$ cat src/rtl/usb_cdc_xform_fifo.sv
// usb_cdc_xform_fifo: per-channel transforming byte FIFO between usb_cdc bulk OUT and bulk IN streams
module usb_cdc_xform_fifo #(
  parameter int CHANNELS = 1,
  parameter int DEPTH = 16,
  localparam int CW = $clog2(DEPTH + 1)
) (
  input  logic                    clk_i,
  input  logic                    rst_i,
  input  logic [8*CHANNELS-1:0]   s_data_i,
  input  logic [CHANNELS-1:0]     s_valid_i,
  output logic [CHANNELS-1:0]     s_ready_o,
  output logic [8*CHANNELS-1:0]   m_data_o,
  output logic [CHANNELS-1:0]     m_valid_o,
  input  logic [CHANNELS-1:0]     m_ready_i,
  input  logic [2*CHANNELS-1:0]   mode_i,
  input  logic [CHANNELS-1:0]     flush_i,
  output logic [CW*CHANNELS-1:0]  level_o
);
  localparam int PW = $clog2(DEPTH - 1);

  function automatic logic [7:0] xform(input logic [7:0] b, input logic [1:0] m);
    logic w_alpha;
    w_alpha = (b >= 8'h41 && b <= 8'h5A) || (b >= 8'h61 && b <= 8'h7A);
    return m == 2'd1 ? b + 8'd1 : m == 2'd2 ? (w_alpha ? b ^ 8'h20 : b) : m == 2'd3 ? ~b : b;
  endfunction

  for (genvar c = 0; c < CHANNELS; c++) begin : g_ch
    logic [7:0]    r_mem [DEPTH-1];
    logic [PW-1:0] r_wp, r_rp;
    logic [CW-1:0] r_cnt;
    logic          r_v;
    logic [7:0]    r_out;
    logic [CW-1:0] w_level;
    logic [7:0]    w_byte;
    logic          w_wr, w_pop, w_load, w_ram_rd, w_ram_wr;
    assign w_level  = r_cnt + CW'(r_v);
    assign w_byte   = xform(s_data_i[8*c +: 8], mode_i[2*c +: 2]);
    assign w_wr     = s_valid_i[c] && w_level != CW'(DEPTH) && !flush_i[c];
    assign w_pop    = r_v && m_ready_i[c] && !flush_i[c];
    // Output register refills whenever it is empty or being popped this cycle.
    assign w_load   = !r_v || w_pop;
    assign w_ram_rd = w_load && r_cnt != '0;
    // A write into an empty pipeline lands straight in the output register.
    assign w_ram_wr = w_wr && !(w_load && r_cnt == '0);
    always_ff @(posedge clk_i)
      if (w_ram_wr) r_mem[r_wp] <= w_byte;
    always_ff @(posedge clk_i or posedge rst_i)
      if (rst_i) begin
        r_wp  <= '0;
        r_rp  <= '0;
        r_cnt <= '0;
        r_v   <= 1'b0;
        r_out <= '0;
      end else if (flush_i[c]) begin
        r_wp  <= '0;
        r_rp  <= '0;
        r_cnt <= '0;
        r_v   <= 1'b0;
      end else begin
        if (w_ram_wr) r_wp <= r_wp == PW'(DEPTH - 2) ? '0 : r_wp + 1'b1;
        if (w_ram_rd) r_rp <= r_rp == PW'(DEPTH - 2) ? '0 : r_rp + 1'b1;
        r_cnt <= r_cnt + CW'(w_ram_wr) - CW'(w_ram_rd);
        if (w_load) begin
          r_v   <= w_ram_rd || w_wr;
          r_out <= w_ram_rd ? r_mem[r_rp] : w_wr ? w_byte : r_out;
        end
      end
    assign s_ready_o[c]          = w_level != CW'(DEPTH);
    assign m_valid_o[c]          = r_v;
    assign m_data_o[8*c +: 8]    = r_out;
    assign level_o[CW*c +: CW]   = w_level;
  end
endmodule
$ cat config.mk
export PLATFORM = ihp-sg13g2
export DESIGN_NAME = usb_cdc_xform_fifo
export DESIGN_NICKNAME = d
export VERILOG_FILES = /design/src/rtl/usb_cdc_xform_fifo.sv
export SDC_FILE = /design/constraint.sdc
export NUM_CORES = 1
export LEC_CHECK = 0
export ABC_AREA = 1
export BUFFER_PORTS_ARGS = -buffer_cell sg13g2_buf_1
export CAP_MARGIN = 15
export CORE_MARGIN = 25
export CORE_UTILIZATION = 25
export DETAILED_ROUTE_END_ITERATION = 7
export GPL_ROUTABILITY_DRIVEN = 0
export PLACE_DENSITY = 0.46
export SLEW_MARGIN = 40
export SYNTH_ARGS = -nofsm -noshare
export SYNTH_HDL_FRONTEND = slang
export SYNTH_SLANG_ARGS = --single-unit
export TNS_END_PERCENT = 10
$ cat constraint.sdc
create_clock -name clk_i -period 1.5 [get_ports clk_i]
set_clock_uncertainty 0.15 [all_clocks]
set_input_delay 0.15 -clock clk_i [delete_from_list [all_inputs] [get_ports clk_i]]
set_output_delay 0.15 -clock clk_i [all_outputs]
set_load 0.01 [all_outputs]
$ cat ihp-sg13g2_excerpts/config.mk
# Some lines of ihp-sg13g2/config.mk
# The design's config.mk overrides what is set with ?=.
export DONT_USE_CELLS += \
sg13g2_lgcp_1 \
sg13g2_sighold \
sg13g2_slgcp_1 \
sg13g2_dfrbp_2
export CORE_MARGIN ?= 17.5
export PLACE_DENSITY ?= 0.65
export MIN_ROUTING_LAYER    ?= Metal2
export MAX_ROUTING_LAYER    ?= Metal5
$ cat ihp-sg13g2_excerpts/tech.lef
# Some lines of ihp-sg13g2/lef/sg13g2_tech.lef
LAYER Metal1
  TYPE ROUTING ;
  DIRECTION HORIZONTAL ;
  PITCH 0.42 ;
  WIDTH 0.16 ;
END Metal1
LAYER Metal2
  TYPE ROUTING ;
  DIRECTION VERTICAL ;
  PITCH 0.48 ;
  WIDTH 0.20 ;
END Metal2
LAYER Metal3
  TYPE ROUTING ;
  DIRECTION HORIZONTAL ;
  PITCH 0.42 ;
  WIDTH 0.20 ;
END Metal3
LAYER Metal4
  TYPE ROUTING ;
  DIRECTION VERTICAL ;
  PITCH 0.48 ;
  WIDTH 0.20 ;
END Metal4
LAYER Metal5
  TYPE ROUTING ;
  DIRECTION HORIZONTAL ;
  PITCH 0.42 ;
  WIDTH 0.20 ;
END Metal5
# Some lines of ihp-sg13g2/lef/sg13g2_stdcell.lef
SITE CoreSite
  CLASS CORE ;
  SIZE 0.48 BY 3.78 ;
END CoreSite
$ cat ihp-sg13g2_excerpts/setRC.tcl
# Some lines of ihp-sg13g2/setRC.tcl
# kohm/um and pF/um, for estimates until the routed wires are extracted.
set_layer_rc -layer Metal2 -resistance 2.53519E-03 -capacitance 1.69121E-04
set_layer_rc -layer Metal3 -resistance 1.54329E-03 -capacitance 1.82832E-04
set_layer_rc -layer Metal4 -resistance 6.31424E-04 -capacitance 1.66454E-04
set_layer_rc -layer Metal5 -resistance 6.84051E-04 -capacitance 8.57431E-05
set_wire_rc -signal -resistance 2.07259E-03 -capacitance 1.73072E-04
set_wire_rc -clock -resistance 2.48603E-03 -capacitance 1.44812E-04
$ cat ihp-sg13g2_excerpts/cells.lib
/* Excerpt of the cell library that the flow read, with its values unchanged. Cells: for some kinds
   of gate, the type with the most total area after synthesis (run 1). Some cells of the worst setup
   path after layout (run 1) are included. Delay tables are given for some arcs of that path, cut to
   the rows and columns near its slews and loads. Further tables are examples, with their first few
   index points only. Everything else is left out. */
/* ihp-sg13g2/lib/sg13g2_stdcell_typ_1p20V_25C.lib */
library (sg13g2_stdcell_typ_1p20V_25C) {
  delay_model : table_lookup;
  capacitive_load_unit (1,pf);
  leakage_power_unit : "1pW";
  time_unit : "1ns";
  voltage_unit : "1V";
  nom_temperature : 25;
  nom_voltage : 1.2;
  operating_conditions (sg13g2_stdcell_typ_1p20V_25C) {
    process : 1;
    temperature : 25;
    voltage : 1.2;
  }
  power_lut_template (POWER_7x7ds1) {
    variable_1 : input_transition_time;
    variable_2 : total_output_net_capacitance;
  }
  lu_table_template (TIMING_DELAY_7x7ds1) {
    variable_1 : input_net_transition;
    variable_2 : total_output_net_capacitance;
  }
  power_lut_template (passive_POWER_7x1ds1) {
    variable_1 : input_transition_time;
  }
  cell (sg13g2_a21oi_1) {
    area : 9.072;
    cell_leakage_power : 114.477;
    pin (Y) {
      direction : "output";
      function : "!((A1*A2)+B1)";
    }
    pin (A1) {
      direction : "input";
      capacitance : 0.00301392;
    }
    pin (A2) {
      direction : "input";
      capacitance : 0.00304949;
    }
    pin (B1) {
      direction : "input";
      capacitance : 0.00287829;
    }
  }
  cell (sg13g2_a21oi_2) {
    area : 14.5152;
    pin (Y) {
      direction : "output";
      function : "!((A1*A2)+B1)";
      timing () {
        related_pin : "A2";
        timing_sense : negative_unate;
        timing_type : combinational;
        cell_rise (TIMING_DELAY_7x7ds1) {
          index_1 ("0.0186, 0.0966, 0.174");
          index_2 ("0.001, 0.0468");
          values ( \
            "0.0509954, 0.185723", \
            "0.0785486, 0.218856", \
            "0.0945351, 0.246691" \
          );
        }
      }
    }
    pin (A1) {
      direction : "input";
      capacitance : 0.00581304;
    }
    pin (A2) {
      direction : "input";
      capacitance : 0.00608028;
    }
    pin (B1) {
      direction : "input";
      capacitance : 0.00564011;
    }
  }
  cell (sg13g2_buf_2) {
    area : 9.072;
    pin (X) {
      direction : "output";
      function : "A";
      timing () {
        related_pin : "A";
        timing_sense : positive_unate;
        timing_type : combinational;
        cell_fall (TIMING_DELAY_7x7ds1) {
          index_1 ("0.0186, 0.0966");
          index_2 ("0.001, 0.0468");
          values ( \
            "0.0610477, 0.122568", \
            "0.0973287, 0.160149" \
          );
        }
      }
    }
    pin (A) {
      direction : "input";
      capacitance : 0.00261926;
    }
  }
  cell (sg13g2_dfrbpq_1) {
    area : 48.9888;
    cell_leakage_power : 510.516;
    pin (Q) {
      direction : "output";
      function : "IQ";
    }
    pin (CLK) {
      direction : "input";
      capacitance : 0.00276968;
      internal_power () {
        rise_power (passive_POWER_7x1ds1) {
          index_1 ("0.0186, 0.0966, 0.174");
          values ( \
            "0.0110468, 0.0106605, 0.0106869" \
          );
        }
      }
    }
    pin (D) {
      direction : "input";
      capacitance : 0.00141962;
    }
    pin (RESET_B) {
      direction : "input";
      capacitance : 0.00508666;
    }
    ff (IQ,IQN) {
      clear : "RESET_B'";
      clocked_on : "CLK";
      next_state : "D";
    }
  }
  cell (sg13g2_nand2_1) {
    area : 7.2576;
    cell_leakage_power : 81.2456;
    pin (Y) {
      direction : "output";
      function : "!(A*B)";
    }
    pin (A) {
      direction : "input";
      capacitance : 0.00288593;
    }
    pin (B) {
      direction : "input";
      capacitance : 0.00297812;
    }
  }
  cell (sg13g2_nand3_1) {
    area : 9.072;
    pin (Y) {
      direction : "output";
      function : "!(A*B*C)";
      timing () {
        related_pin : "A";
        timing_sense : negative_unate;
        timing_type : combinational;
        cell_fall (TIMING_DELAY_7x7ds1) {
          index_1 ("0.0186, 0.0966, 0.174");
          index_2 ("0.001, 0.0234");
          values ( \
            "0.0439296, 0.180243", \
            "0.0694206, 0.217081", \
            "0.0856332, 0.252329" \
          );
        }
      }
    }
    pin (A) {
      direction : "input";
      capacitance : 0.00287977;
    }
    pin (B) {
      direction : "input";
      capacitance : 0.00300949;
    }
    pin (C) {
      direction : "input";
      capacitance : 0.00297917;
    }
  }
  cell (sg13g2_nor2_2) {
    area : 10.8864;
    pin (Y) {
      direction : "output";
      function : "!(A+B)";
      timing () {
        related_pin : "A";
        timing_sense : negative_unate;
        timing_type : combinational;
        cell_rise (TIMING_DELAY_7x7ds1) {
          index_1 ("0.0186, 0.0966, 0.174");
          index_2 ("0.001, 0.0234");
          values ( \
            "0.0393946, 0.106203", \
            "0.0627281, 0.136898", \
            "0.0745904, 0.16073" \
          );
        }
      }
    }
    pin (A) {
      direction : "input";
      capacitance : 0.00580332;
    }
    pin (B) {
      direction : "input";
      capacitance : 0.00560432;
    }
  }
  cell (sg13g2_o21ai_1) {
    area : 9.072;
    cell_leakage_power : 126.64;
    pin (Y) {
      direction : "output";
      function : "!((A1+A2)*B1)";
      internal_power () {
        related_pin : "B1";
        rise_power (POWER_7x7ds1) {
          index_1 ("0.0186, 0.0966, 0.174");
          index_2 ("0.001, 0.0234, 0.039");
          values ( \
            "0.00172614, 0.00224959, 0.00224182", \
            "0.00156982, 0.00200902, 0.00204874", \
            "0.00172095, 0.00186158, 0.00200056" \
          );
        }
      }
    }
    pin (A1) {
      direction : "input";
      capacitance : 0.00337155;
    }
    pin (A2) {
      direction : "input";
      capacitance : 0.0033406;
    }
    pin (B1) {
      direction : "input";
      capacitance : 0.00320963;
    }
  }
}
* Use of the excerpt's cells after synthesis (run 1)
Instances and area:
- dfrbpq_1 | count 142, area 6956.4 um^2
- o21ai_1 | count 145, area 1315.4 um^2
- nand2_1 | count 155, area 1124.9 um^2
- nand3_1 | count 53, area 480.8 um^2
- a21oi_1 | count 51, area 462.7 um^2
- buf_2 | count 9, area 81.6 um^2
- nor2_2 | count 2, area 21.8 um^2
- a21oi_2 | count 1, area 14.5 um^2
- other types (23) | count 260, area 2447.1 um^2
- all cells | count 818, area 12905.3 um^2

* Cell delays on the worst setup path of the routed design (run 1)
Loads are pin plus wire capacitance. Wire resistance can move a delay away from a plain table lookup.
Start of the path: kind flip-flop to flip-flop, clock arrival at the launching flip-flop 0.3719 ns
Arcs:
- dfrbpq_2 | arc CLK -> Q, edges rise -> fall, wire delay to the input 0.0000 ns, slew at the input 0.0265 ns, load capacitance 0.0132 pF, cell delay 0.1872 ns, output arrival 0.5591 ns
- buf_2 | arc A -> X, edges fall -> fall, wire delay to the input 0.0001 ns, slew at the input 0.0334 ns, load capacitance 0.0104 pF, cell delay 0.0806 ns, output arrival 0.6398 ns
- nor2_2 | arc A -> Y, edges fall -> rise, wire delay to the input 0.0001 ns, slew at the input 0.0288 ns, load capacitance 0.0180 pF, cell delay 0.0938 ns, output arrival 0.7336 ns
- nand3_1 | arc A -> Y, edges rise -> fall, wire delay to the input 0.0003 ns, slew at the input 0.0904 ns, load capacitance 0.0035 pF, cell delay 0.0835 ns, output arrival 0.8174 ns
- a21oi_1 | arc A1 -> Y, edges fall -> rise, wire delay to the input 0.0000 ns, slew at the input 0.0641 ns, load capacitance 0.0068 pF, cell delay 0.0968 ns, output arrival 0.9142 ns
- nand2_2 | arc A -> Y, edges rise -> fall, wire delay to the input 0.0000 ns, slew at the input 0.0857 ns, load capacitance 0.0088 pF, cell delay 0.0658 ns, output arrival 0.9800 ns
- nand2_2 | arc A -> Y, edges fall -> rise, wire delay to the input 0.0001 ns, slew at the input 0.0482 ns, load capacitance 0.0112 pF, cell delay 0.0442 ns, output arrival 1.0243 ns
- buf_2 | arc A -> X, edges rise -> rise, wire delay to the input 0.0001 ns, slew at the input 0.0404 ns, load capacitance 0.0112 pF, cell delay 0.0820 ns, output arrival 1.1065 ns
- buf_8 | arc A -> X, edges rise -> rise, wire delay to the input 0.0002 ns, slew at the input 0.0342 ns, load capacitance 0.0146 pF, cell delay 0.0688 ns, output arrival 1.1754 ns
- nand2_2 | arc A -> Y, edges rise -> fall, wire delay to the input 0.0001 ns, slew at the input 0.0214 ns, load capacitance 0.0156 pF, cell delay 0.0608 ns, output arrival 1.2363 ns
- a21oi_2 | arc A2 -> Y, edges fall -> rise, wire delay to the input 0.0001 ns, slew at the input 0.0690 ns, load capacitance 0.0200 pF, cell delay 0.1261 ns, output arrival 1.3626 ns
- nand3_1 | arc A -> Y, edges rise -> fall, wire delay to the input 0.0002 ns, slew at the input 0.1072 ns, load capacitance 0.0085 pF, cell delay 0.1217 ns, output arrival 1.4844 ns
- nand2_1 | arc A -> Y, edges fall -> rise, wire delay to the input 0.0001 ns, slew at the input 0.1016 ns, load capacitance 0.0047 pF, cell delay 0.0589 ns, output arrival 1.5434 ns
- nand2_1 | arc A -> Y, edges rise -> fall, wire delay to the input 0.0000 ns, slew at the input 0.0447 ns, load capacitance 0.0026 pF, cell delay 0.0450 ns, output arrival 1.5885 ns
- nor2b_1 | arc B_N -> Y, edges fall -> fall, wire delay to the input 0.0000 ns, slew at the input 0.0320 ns, load capacitance 0.0026 pF, cell delay 0.0686 ns, output arrival 1.6571 ns
End of the path: arrival 1.6572 ns, data required time 1.6076 ns, slack -0.0495 ns

==> results_tabular.tex, run 1 <==
\begin{tabular}{lr}
\hline
Metric & Value \\
\hline
\multicolumn{2}{l}{\textbf{Synth}} \\
Fraction of synthesized area in multiplexers & 1.97\% \\
Number of warning messages in the yosys log & 1 \\
Post-synthesis share of cell area spent on xor and xnor gates & 1.24\% \\
Dominant cell type by area after synthesis & dfrbpq\_1 \\
Area fraction in and, or, nand and nor cells after synthesis & around a fifth \\
Syn avg cell area & approximately 16 sq um \\
Area share of the largest cell type after synthesis & between 50\% and 60\% \\
Netlist area before placement & around 13000 sq um \\
Sequential element share of the synthesized area & between 50\% and 60\% \\
Synth Register Bits & 142 \\
Instance count of the mapped netlist & a little over 800 \\
Area fraction in compound gates after synthesis & 15.7\% \\
Most used flip-flop cell after synthesis & dfrbpq\_1 \\
Top cells by area, synth & dfrbpq\_1, o21ai\_1, nand2\_1 \\
Combinational family with the most area after synthesis & simple AND/OR/NAND/NOR gates \\
Unique masters post-synth & 31 \\
\multicolumn{2}{l}{\textbf{Layout}} \\
Number of standard cells in the final layout excluding fillers & about 1200 \\
Layout cell share with drive strength beyond 1 & between 10\% and 20\% \\
Post-Layout Inst Area & 17500 sq um \\
Number of nets in the layout & $\sim$1200 \\
Number of fillers in the final layout & roughly 3300 \\
Count of inserted antenna diode cells & 0 \\
Layout area overhead & 35.6\% \\
\multicolumn{2}{l}{\textbf{STA}} \\
Tmin final & between 1.5 and 2 ns \\
Worst rel slew slack & between 80\% and 90\% \\
Final worst setup slack & -0.0495 ns \\
Post-route clock period utilization & 103\% \\
Maximum clock frequency & approximately 0.65 GHz \\
Worst-Margin Slew & around 0.33 ns \\
Final setup violation count & 45 \\
Fin Setup TNS & -0.809 ns \\
Hold Fails Final Rpt & 0 \\
Number of max-fanout violations in the final report & 1 \\
RSZ-0062 raised after global routing & yes \\
Final slew viol count & 0 \\
\multicolumn{2}{l}{\textbf{Min path}} \\
Min-Delay Path Class & input pin to flop \\
Startpoint of the lowest-slack hold path & s\_data\_i[4] \\
Cell depth of the worst hold path & 4 \\
Endpoint, Worst Hold & g\_ch[0].r\_mem[14][4] \\
\multicolumn{2}{l}{\textbf{Critical path}} \\
R2r endpoint & g\_ch[0].r\_cnt[3] \\
Data required, critical path & 1.61 ns \\
Nature of the critical path endpoint & flop \\
CP Max Fanout & 4 \\
Setup Crit Path Kind & flop to flop \\
R2R Path Start & g\_ch[0].r\_cnt[2] \\
Cell count of the worst reg-to-reg path & 14 \\
CP Data Arrival Time & $\sim$1.7 ns \\
Critical path startpoint category & flop \\
R2R setup slack & -0.05 ns \\
\multicolumn{2}{l}{\textbf{Routing}} \\
Drt pass-1 iters & 4 \\
Via count normalized by instance count & $\sim$5.5 \\
Metal2 routed wirelength after detailed routing & 16.7 mm \\
Total Metal4 wirelength after detailed routing & around 530 um \\
Residual antenna-violating net count after detailed routing & 0 \\
Violation count after the first detailed-routing iteration & approximately 300 \\
Metal3 wire len & approximately 14 mm \\
Average detailed-routed wire length per instance & around 26 um \\
Sum of routed wire length over all layers & approximately 31 mm \\
DRC Markers & 0 \\
Via count & 6437 \\
\multicolumn{2}{l}{\textbf{Die}} \\
Floorplan row count & between 50 and 60 \\
Die Area & around 77000 sq um \\
Number of well taps & 0 \\
I/O pin total & 30 \\
Core Region & 50500 sq um \\
Initial standard-cell utilization of the core & about a quarter \\
Chip Height & roughly 280 um \\
Die W & $\sim$280 um \\
\multicolumn{2}{l}{\textbf{Global routing}} \\
First-pass GRT wire length & $\sim$47 mm \\
Via count of the first global-routing pass & 6707 \\
Pin count of the biggest net entering global routing & 17 \\
Overall routing resource usage & under 10\% \\
Congestion Overflow GR & 0 \\
Number of antenna violations at the first check in global routing & 0 \\
\multicolumn{2}{l}{\textbf{Placement}} \\
Number of instances in the placed design & 1098 \\
\# port buffers & 29 \\
Detailed placement HPWL & approximately 24 mm \\
Placement Setup Slack & -0.153 ns \\
Placed Instance Area & roughly 15000 sq um \\
\multicolumn{2}{l}{\textbf{Pwr}} \\
Power per unit of standard cell area & $\sim$820 nW/um\^{}2 \\
LEAKAGE & between 2000 and 2500 nW \\
Tot Pwr & approximately 0.014 W \\
Worst vdd rail ir drop & between 0.015 and 0.02 V \\
\multicolumn{2}{l}{\textbf{CTS}} \\
Clk sink count & 142 \\
CTS buffer count & between 40 and 50 \\
Library cell used as clock root buffer & buf\_8 \\
Clock insertion delay at the later pin of the skew report & between 0.3 and 0.4 ns \\
Clock transition at the registers of the reported paths & approximately 0.03 ns \\
CTS H-tree lvls & 5 \\
Bufs on Longest Clock Path & 3 \\
CTS tree & built \\
\multicolumn{2}{l}{\textbf{Run status}} \\
Outcome & complete, but fails checks \\
Violations in the final reports & fanout limit, setup timing \\
\multicolumn{2}{l}{\textbf{Run}} \\
Max-Cap Viols & 0 \\
\hline
\end{tabular}
-- Yosys cell counts, types with 11 or more instances --
cell type  number
nand2_1       155
o21ai_1       145
dfrbpq_1      142
nand3_1        53
a21oi_1        51
inv_1          49
nor2_1         38
nand2b_1       35
buf_1          29
nand2_2        20
a22oi_1        14
mux2_1         14
nor3_1         11
-- power breakdown --
group / internal (W) / total, W / switching, W
registers: 0.00595 / 0.00619 / 0.000232
clock network: 0.00320 / 0.00462 / 0.00142
logic: 0.00149 / 0.00353 / 0.00205
-- layout make-up --
type	instances	area [sq um]	share of cell area [%]
Clock buffer	50	1510	8.64
Clock inverter	14	76.2	0.436
Inverter	50	283	1.62
Multi-Input combinational cell	576	5270	30.1
Sequential cell	142	6970	39.8
Tie cell	120	871	4.98
Timing Repair Buffer	227	2510	14.4
-- per-stage QoR --
step	hold WS (ns)	utilization, %
after floorplan	0.115	-
after global placement	0.124	30.6
after detailed placement	0.130	30.6
after CTS	0.0107	34.2
after global routing	0.0227	34.6
final	0.0342	34.6
-- worst max path at each step --
stage	startpoint	endpoint	slack, ns	cells past startpoint
floorplan	g_ch[0].r_cnt[1]	g_ch[0].r_mem[1][7]	-0.11	13
global placement	g_ch[0].r_rp[1]	m_data_o[6]	-0.13	10
detailed placement	g_ch[0].r_rp[1]	m_data_o[0]	-0.15	11
finish	g_ch[0].r_cnt[2]	g_ch[0].r_cnt[3]	-0.05	14
global route	m_valid_o	g_ch[0].r_mem[6][1]	-0.16	14
CTS	g_ch[0].r_cnt[0]	g_ch[0].r_mem[6][1]	-0.10	14
-- routing by layer --
layer / track usage, % / share of wire, %
Metal2: 13.0 / 54
Metal3: 8.95 / 45
Metal4: 0 / 1.7
Metal5: 0 / 0
-- critical path, stage by stage (launching register included) --
cell and delay, ns:
dfrbpq_2 0.19, buf_2 0.08, nor2_2 0.09, nand3_1 0.08, a21oi_1 0.10, nand2_2 0.07, nand2_2 0.04, buf_2 0.08
buf_8 0.07, nand2_2 0.06, a21oi_2 0.13, nand3_1 0.12, nand2_1 0.06, nand2_1 0.05, nor2b_1 0.07
-- layout by cell type, fill, tap and decap left out, drive strengths merged, types with 13 or more instances in the layout --
master	instances
a21oi	52
a22oi	14
buf	272
dfrbpq	142
inv	64
mux2	14
nand2	175
nand2b	35
nand3	53
nor2	40
nor3	13
o21ai	145
tiehi	120
-- registers in the layout, indices dropped and copies added, names as in the netlist --
signal / cells
g_ch.r_cnt: 5
g_ch.r_mem: 120
g_ch.r_rp: 4
g_ch.r_wp: 4
m_data_o: 8
m_valid_o: 1
-- cell families (layout without fill, tap and decap cells) --
family,count (synthesis),count (layout)
flip-flops,142,142
AND/OR/NAND/NOR,334,334
other,1,120
AO/OA/AOI/OAI,217,217
multiplexers,14,14
XOR/XNOR,11,11
buffers and inverters,99,341
-- what timing repair did --
action	in CTS	in global routing
setup buffers	4	8
endpoints found under the setup margin	121	143
pin swaps	11	7
resized for setup	24	28
gates cloned	0	0
endpoints found under the hold margin	4	0
hold buffers	5	0
No activity file was read; power rests on OpenSTA's default activity.
==> run 2, diff against run 1 <==
==> constraint.sdc (replaced) <==
create_clock -name clk_i -period 1.3 [get_ports clk_i]
set_clock_uncertainty 0.15 [all_clocks]
set_input_delay 0.13 -clock clk_i [delete_from_list [all_inputs] [get_ports clk_i]]
set_output_delay 0.13 -clock clk_i [all_outputs]
set_load 0.01 [all_outputs]
==> run 2 against run 1 <==
The run ends with hold timing, fanout limit, setup timing unresolved. Setup slack lost 0.20 ns. Count of clock-buffer cells in the layout is the same. Utilization grew 0.57 points. Critical path depth grew 1. Clock power grew 16%. Die area is the same. Sequential cell count is the same. Final area grew 1.6%. Power grew 17%. Via count grew 0.40%. First-iteration DRC count shrank 31%. Sequential share of layout area shrank 0.66 points. Critical path type unchanged. Largest power group unchanged.
==> results_tabular.tex, run 2 (synthesis gave the netlist of run 1 again) <==
\begin{tabular}{lr}
\hline
Metric & Value \\
\hline
\multicolumn{2}{l}{\textbf{Die}} \\
Core Region & around 51000 sq um \\
Initial standard-cell utilization of the core & about a quarter \\
Floorplan row count & just under 60 \\
Number of well taps & 0 \\
I/O pin total & 30 \\
Chip Height & between 200 and 300 um \\
Die W & around 280 um \\
Die Area & a little under 80000 sq um \\
\multicolumn{2}{l}{\textbf{Pwr}} \\
Power per unit of standard cell area & $\sim$940 nW/um\^{}2 \\
Worst vdd rail ir drop & 0.0236 V \\
LEAKAGE & around 2100 nW \\
\multicolumn{2}{l}{\textbf{STA}} \\
Fin Setup TNS & -27.20 ns \\
Worst hold slack & -0.0453 ns \\
Worst rel slew slack & about nine tenths \\
Tmin final & between 1.5 and 2 ns \\
Final setup violation count & 146 \\
Worst-Margin Slew & $\sim$0.25 ns \\
Hold Fails Final Rpt & 1 \\
Number of max-fanout violations in the final report & 1 \\
RSZ-0062 raised after global routing & yes \\
Post-route clock period utilization & 119\% \\
Maximum clock frequency & between 0.6 and 0.7 GHz \\
Final worst setup slack & -0.245 ns \\
Final slew viol count & 0 \\
\multicolumn{2}{l}{\textbf{Run status}} \\
Violations in the final reports & hold timing, fanout limit, setup timing \\
Outcome & complete, but fails checks \\
\multicolumn{2}{l}{\textbf{Global routing}} \\
Via count of the first global-routing pass & roughly 6700 \\
Routing usage on Metal3 & 8.96\% \\
Number of antenna violations at the first check in global routing & 0 \\
Global routing usage on Metal2 & between 10 and 15\% \\
Pin count of the biggest net entering global routing & 17 \\
First-pass GRT wire length & around 46 mm \\
Global-route layer with the greatest usage & Metal2 \\
Overall routing resource usage & about 5.3\% \\
Congestion Overflow GR & 0 \\
Metal4 global-route usage & 0\% \\
\multicolumn{2}{l}{\textbf{Placement}} \\
Detailed placement HPWL & 23.5 mm \\
Placed Instance Area & 15800 sq um \\
\# port buffers & 29 \\
\multicolumn{2}{l}{\textbf{Routing}} \\
Via count & 6463 \\
Via count normalized by instance count & roughly 5.4 \\
Sum of routed wire length over all layers & slightly above 30 mm \\
Average detailed-routed wire length per instance & 25.1 um \\
Violation count after the first detailed-routing iteration & 202 \\
Drt pass-1 iters & 4 \\
DRC Markers & 0 \\
Residual antenna-violating net count after detailed routing & 0 \\
\multicolumn{2}{l}{\textbf{Layout}} \\
Post-Layout Inst Area & 17800 sq um \\
Commonest cells after routing, fill and taps aside & nand2\_1, o21ai\_1, buf\_1, dfrbpq\_1, tiehi \\
Largest Register & g\_ch.r\_mem \\
Flip-flop count of the largest register, all copies and words added & 120 \\
Number of nets in the layout & 1206 \\
Number of fillers in the final layout & about 3300 \\
Count of inserted antenna diode cells & 0 \\
Layout cell share with drive strength beyond 1 & approximately 18\% \\
Layout area overhead & 37.8\% \\
Flip-flop and latch area & $\sim$7000 sq um \\
Multi-input gate area & approximately 5300 sq um \\
\multicolumn{2}{l}{\textbf{CTS}} \\
CTS tree & built \\
Clock transition at the registers of the reported paths & about 0.03 ns \\
Clk sink count & about 140 \\
Library cell used as clock root buffer & buf\_8 \\
Bufs on Longest Clock Path & 3 \\
CTS buffer count & 49 \\
CTS H-tree lvls & 5 \\
Clock insertion delay at the later pin of the skew report & around 0.38 ns \\
\multicolumn{2}{l}{\textbf{Critical path}} \\
Cell with the largest stage delay on the worst path & dfrbpq\_2 \\
CP Max Fanout & 3 \\
Data required, critical path & between 1 and 1.5 ns \\
CP Data Arrival Time & roughly 1.7 ns \\
Critical path startpoint category & flop \\
Nature of the critical path endpoint & flop \\
Setup Crit Path Kind & flop to flop \\
Cell-by-cell trace of the critical path & nand2\_2 > nor2b\_2 > buf\_1 > nand3\_1 > nand2\_2 > nand2\_2 > nand2\_2 > buf\_1 > nand3\_1 > buf\_1 > buf\_1 > nand2b\_1 > nand2\_1 > nand2\_1 > nor2b\_1 \\
Crit path largest cell delay & around 0.19 ns \\
\multicolumn{2}{l}{\textbf{Min path}} \\
Min-Delay Path Class & input pin to flop \\
\multicolumn{2}{l}{\textbf{Run}} \\
Max-Cap Viols & 0 \\
\hline
\end{tabular}
[run 2: area by class of cell]
class	count	area share (%)
tie	120	4.90
sequential	142	39.2
clock buffer	50	8.50
clock inverter	14	0.429
timing repair buffer	252	15.6
inverter	50	1.60
multi-input combinational	576	29.8
[run 2: per-stage QoR]
step	power, W	setup slack, ns	util, %	instances
after floorplan	0.00925	-0.311	-	937
after global placement	0.0113	-0.276	31.3	1124
after detailed placement	0.0114	-0.344	31.3	1124
after CTS	0.0168	-0.235	34.9	1198
after global routing	0.0176	-0.386	35.2	1204
final	0.0168	-0.245	35.2	1204
[run 2: worst max-delay path: cells and delay by family, from the launching register on]
| kind | cells | cell delay [ns] |
|---|---|---|
| and+or+nand+nor | 11 | 0.73 |
| buffers and inverters | 4 | 0.35 |
| DFF | 1 | 0.19 |
[run 2: final timing paths]
| kind | slack [ns] | start | endpoint | cells after the start |
|---|---|---|---|---|
| max in group asynchronous | 0.42 | rst_i | m_data_o[2] | 4 |
| setup reg to reg | -0.24 | g_ch[0].r_cnt[0] | g_ch[0].r_cnt[3] | 15 |
| hold / removal | -0.05 | m_ready_i | m_valid_o | 5 |
| min in group asynchronous | 0.37 | rst_i | m_valid_o | 3 |
| setup / recovery | -0.24 | g_ch[0].r_cnt[0] | g_ch[0].r_cnt[3] | 15 |
| hold reg to reg | 0.13 | g_ch[0].r_mem[5][1] | g_ch[0].r_mem[5][1] | 2 |
[run 2: report_power, final]
part	switching, W	internal (W)	total (W)
sequential	0.000255	0.00686	0.00712
combinational	0.00244	0.00189	0.00433
clock	0.00165	0.00369	0.00534
[run 2: metal layers]
layer	share of wire (%)	routed length (um)	vias to the layer above
Metal5	0	0	-
Metal2	54	16300	2899
Metal1	-	-	3503
Metal3	45	13700	61
Metal4	0.85	256	0
[run 2: what timing repair did]
item	4_1_cts	5_1_grt
hold endpoints to repair	11	2
resized for setup	37	18
setup buffers	8	5
endpoints found under the setup margin	147	148
hold buffers	2	1
pin swaps	8	8
==> run 3, diff against run 2 <==
--- a/config.mk
+++ b/config.mk
@@ -9,10 +9,10 @@
 export BUFFER_PORTS_ARGS = -buffer_cell sg13g2_buf_1
 export CAP_MARGIN = 15
 export CORE_MARGIN = 25
-export CORE_UTILIZATION = 25
+export CORE_UTILIZATION = 55
 export DETAILED_ROUTE_END_ITERATION = 7
 export GPL_ROUTABILITY_DRIVEN = 0
-export PLACE_DENSITY = 0.46
+export PLACE_DENSITY = 0.83
 export SLEW_MARGIN = 40
 export SYNTH_ARGS = -nofsm -noshare
 export SYNTH_HDL_FRONTEND = slang
==> run 3 against run 2 <==
The flow finishes with violations (fanout limit, setup timing). Power rose by 0.96%. Routed wire length is 1.5% higher. Combinational power rose by 4%. Count of clock-buffer cells in the layout is 1 lower. Critical path depth did not move. Register-to-register slack got worse by 0.16 ns. Setup slack lost 0.16 ns. Die area decreased by 46%. Sequential cell count unchanged. Maximum frequency decreased by 9.1%. Cell count decreased by 0.58%. Largest cell class unchanged. Largest power group unchanged.
==> results_tabular.tex, run 3 (synthesis gave the netlist of run 1 again) <==
\begin{tabular}{lr}
\hline
Metric & Value \\
\hline
\multicolumn{2}{l}{\textbf{Run status}} \\
Outcome & complete, but fails checks \\
Violations in the final reports & fanout limit, setup timing \\
\multicolumn{2}{l}{\textbf{Pwr}} \\
LEAKAGE & 495 nW \\
Worst vdd rail ir drop & 0.0128 V \\
Power per unit of standard cell area & $\sim$960 nW/um\^{}2 \\
Tot Pwr & between 0.015 and 0.02 W \\
\multicolumn{2}{l}{\textbf{STA}} \\
Number of max-fanout violations in the final report & 1 \\
Final worst setup slack & -0.400 ns \\
Maximum clock frequency & slightly below 0.6 GHz \\
Final setup violation count & between 100 and 150 \\
Post-route clock period utilization & 131\% \\
RSZ-0062 raised after global routing & yes \\
Worst rel slew slack & between 70\% and 80\% \\
Hold Fails Final Rpt & 0 \\
Final slew viol count & 0 \\
Worst hold slack & 0.0214 ns \\
Worst-Margin Slew & between 0.5 and 0.6 ns \\
Tmin final & 1.70 ns \\
\multicolumn{2}{l}{\textbf{Routing}} \\
Via count normalized by instance count & roughly 6.0 \\
Average detailed-routed wire length per instance & $\sim$26 um \\
Via count & roughly 7200 \\
Drt pass-1 iters & 5 \\
Sum of routed wire length over all layers & 30.7 mm \\
Metal3 wire len & 12.1 mm \\
Violation count after the first detailed-routing iteration & just over 700 \\
Residual antenna-violating net count after detailed routing & 0 \\
DRC Markers & 0 \\
Total Metal4 wirelength after detailed routing & $\sim$3.1 mm \\
Metal2 routed wirelength after detailed routing & $\sim$15 mm \\
\multicolumn{2}{l}{\textbf{Layout}} \\
Post-Layout Inst Area & 17700 sq um \\
Flip-flop count of the largest register, all copies and words added & 120 \\
Count of inserted antenna diode cells & 0 \\
Commonest cells after routing, fill and taps aside & o21ai\_1, nand2\_1, dfrbpq\_1, buf\_1, tiehi \\
Number of standard cells in the final layout excluding fillers & 1197 \\
Layout area overhead & 36.8\% \\
Layout cell share with drive strength beyond 1 & a little under a fifth \\
Number of nets in the layout & 1200 \\
Largest Register & g\_ch.r\_mem \\
Number of fillers in the final layout & just under 900 \\
Most common library cell in the layout ignoring fill and taps & o21ai\_1 \\
\multicolumn{2}{l}{\textbf{Critical path}} \\
CP Data Arrival Time & about 1.8 ns \\
R2r endpoint & g\_ch[0].r\_cnt[3] \\
Setup Crit Path Kind & flop to flop \\
Data required, critical path & 1.41 ns \\
CP Max Fanout & 3 \\
Critical path startpoint category & flop \\
Nature of the critical path endpoint & flop \\
Cell count of the worst reg-to-reg path & 15 \\
R2R Path Start & g\_ch[0].r\_cnt[2] \\
R2R setup slack & -0.40 ns \\
\multicolumn{2}{l}{\textbf{Die}} \\
I/O pin total & 30 \\
Chip Height & between 200 and 250 um \\
Die W & a little over 200 um \\
Number of well taps & 0 \\
Die Area & slightly above 40000 sq um \\
Floorplan row count & 40 \\
Initial standard-cell utilization of the core & between 50\% and 60\% \\
Core Region & approximately 23000 sq um \\
\multicolumn{2}{l}{\textbf{Global routing}} \\
Congestion Overflow GR & 0 \\
Via count of the first global-routing pass & $\sim$7000 \\
Number of antenna violations at the first check in global routing & 0 \\
First-pass GRT wire length & 46.1 mm \\
Pin count of the biggest net entering global routing & 17 \\
Overall routing resource usage & roughly a tenth \\
\multicolumn{2}{l}{\textbf{CTS}} \\
CTS tree & built \\
CTS H-tree lvls & 5 \\
CTS buffer count & between 40 and 50 \\
Clock insertion delay at the later pin of the skew report & $\sim$0.37 ns \\
Library cell used as clock root buffer & buf\_8 \\
Clk sink count & 142 \\
Bufs on Longest Clock Path & 3 \\
Clock transition at the registers of the reported paths & around 0.03 ns \\
\multicolumn{2}{l}{\textbf{Min path}} \\
Startpoint of the lowest-slack hold path & s\_data\_i[7] \\
Cell depth of the worst hold path & 5 \\
Endpoint, Worst Hold & g\_ch[0].r\_mem[13][7] \\
Min-Delay Path Class & input pin to flop \\
\multicolumn{2}{l}{\textbf{Placement}} \\
Number of instances in the placed design & between 1000 and 1500 \\
Detailed placement HPWL & roughly 21 mm \\
\# port buffers & 29 \\
Placement Setup Slack & -0.335 ns \\
Placed Instance Area & 15600 sq um \\
\multicolumn{2}{l}{\textbf{Run}} \\
Max-Cap Viols & 0 \\
\hline
\end{tabular}
## run 3: cell types whose count changed in the layout (fill, tap and decap cells not counted), sizes merged
cell | previous run | this run
buf | 299 | 292
## run 3: worst max path at each step
stage                startpoint                  end  cells past startpoint
2_1_floorplan  g_ch[0].r_cnt[1]  g_ch[0].r_mem[1][7]                     13
3_3_place_gp        s_data_i[0]  g_ch[0].r_mem[4][6]                      8
3_5_place_dp    g_ch[0].r_rp[0]          m_data_o[1]                      9
4_1_cts        g_ch[0].r_cnt[0]  g_ch[0].r_mem[5][1]                     12
5_1_grt        g_ch[0].r_cnt[2]     g_ch[0].r_cnt[3]                     15
6_report       g_ch[0].r_cnt[2]     g_ch[0].r_cnt[3]                     15
## run 3: metal layers
metal   share of wire, %  global-route usage [%]  up-vias
Metal5              0.15                       0        -
Metal2                50                    24.8     3237
Metal1                 -                       -     3488
Metal4                10                    1.30        9
Metal3                39                    13.6      442
## run 3: repair_timing
action / in CTS / in global routing
setup buffers: 7 / 4
hold buffers: 3 / 0
endpoints found under the setup margin: 146 / 148
pin swaps: 13 / 5
endpoints found under the hold margin: 9 / 0
resized for setup: 60 / 21
## run 3: critical path, cell delays in order (launching register included)
cell and delay, ns:
dfrbpq_2 0.19, buf_8 0.08, nor2_2 0.07, nand3_1 0.11, a21oi_2 0.09, nand2_2 0.06, nand2_2 0.05, buf_2 0.09
buf_8 0.07, buf_1 0.06, nand3_1 0.12, nand2_2 0.08, nand3_1 0.12, nand2_1 0.08, nand2_1 0.08, nor2b_1 0.08
## run 3: power breakdown
| group | internal, W | switching, W |
|---|---|---|
| registers | 0.00687 | 0.000262 |
| clock network | 0.00368 | 0.00162 |
| logic | 0.00190 | 0.00261 |
| total | 0.0124 | 0.00450 |
## run 3: cell type report
cell class                 instances  area, sq um  area share (%)
clock inverter                    14         76.2           0.432
inverter                          50          294            1.66
timing repair buffer             246         2590            14.7
clock buffer                      49         1500            8.52
sequential                       142         6970            39.5
tie                              120          871            4.93
multi-input combinational        576         5350            30.3
## run 3: stage by stage
stage,setup TNS [ns],utilization [%]
3_3_place_gp,-23.84,67.4
3_5_place_dp,-31.86,67.4
4_1_cts,-29.02,75.9
2_1_floorplan,-33.54,-
6_report,-39.21,76.5
5_1_grt,-50.89,76.5
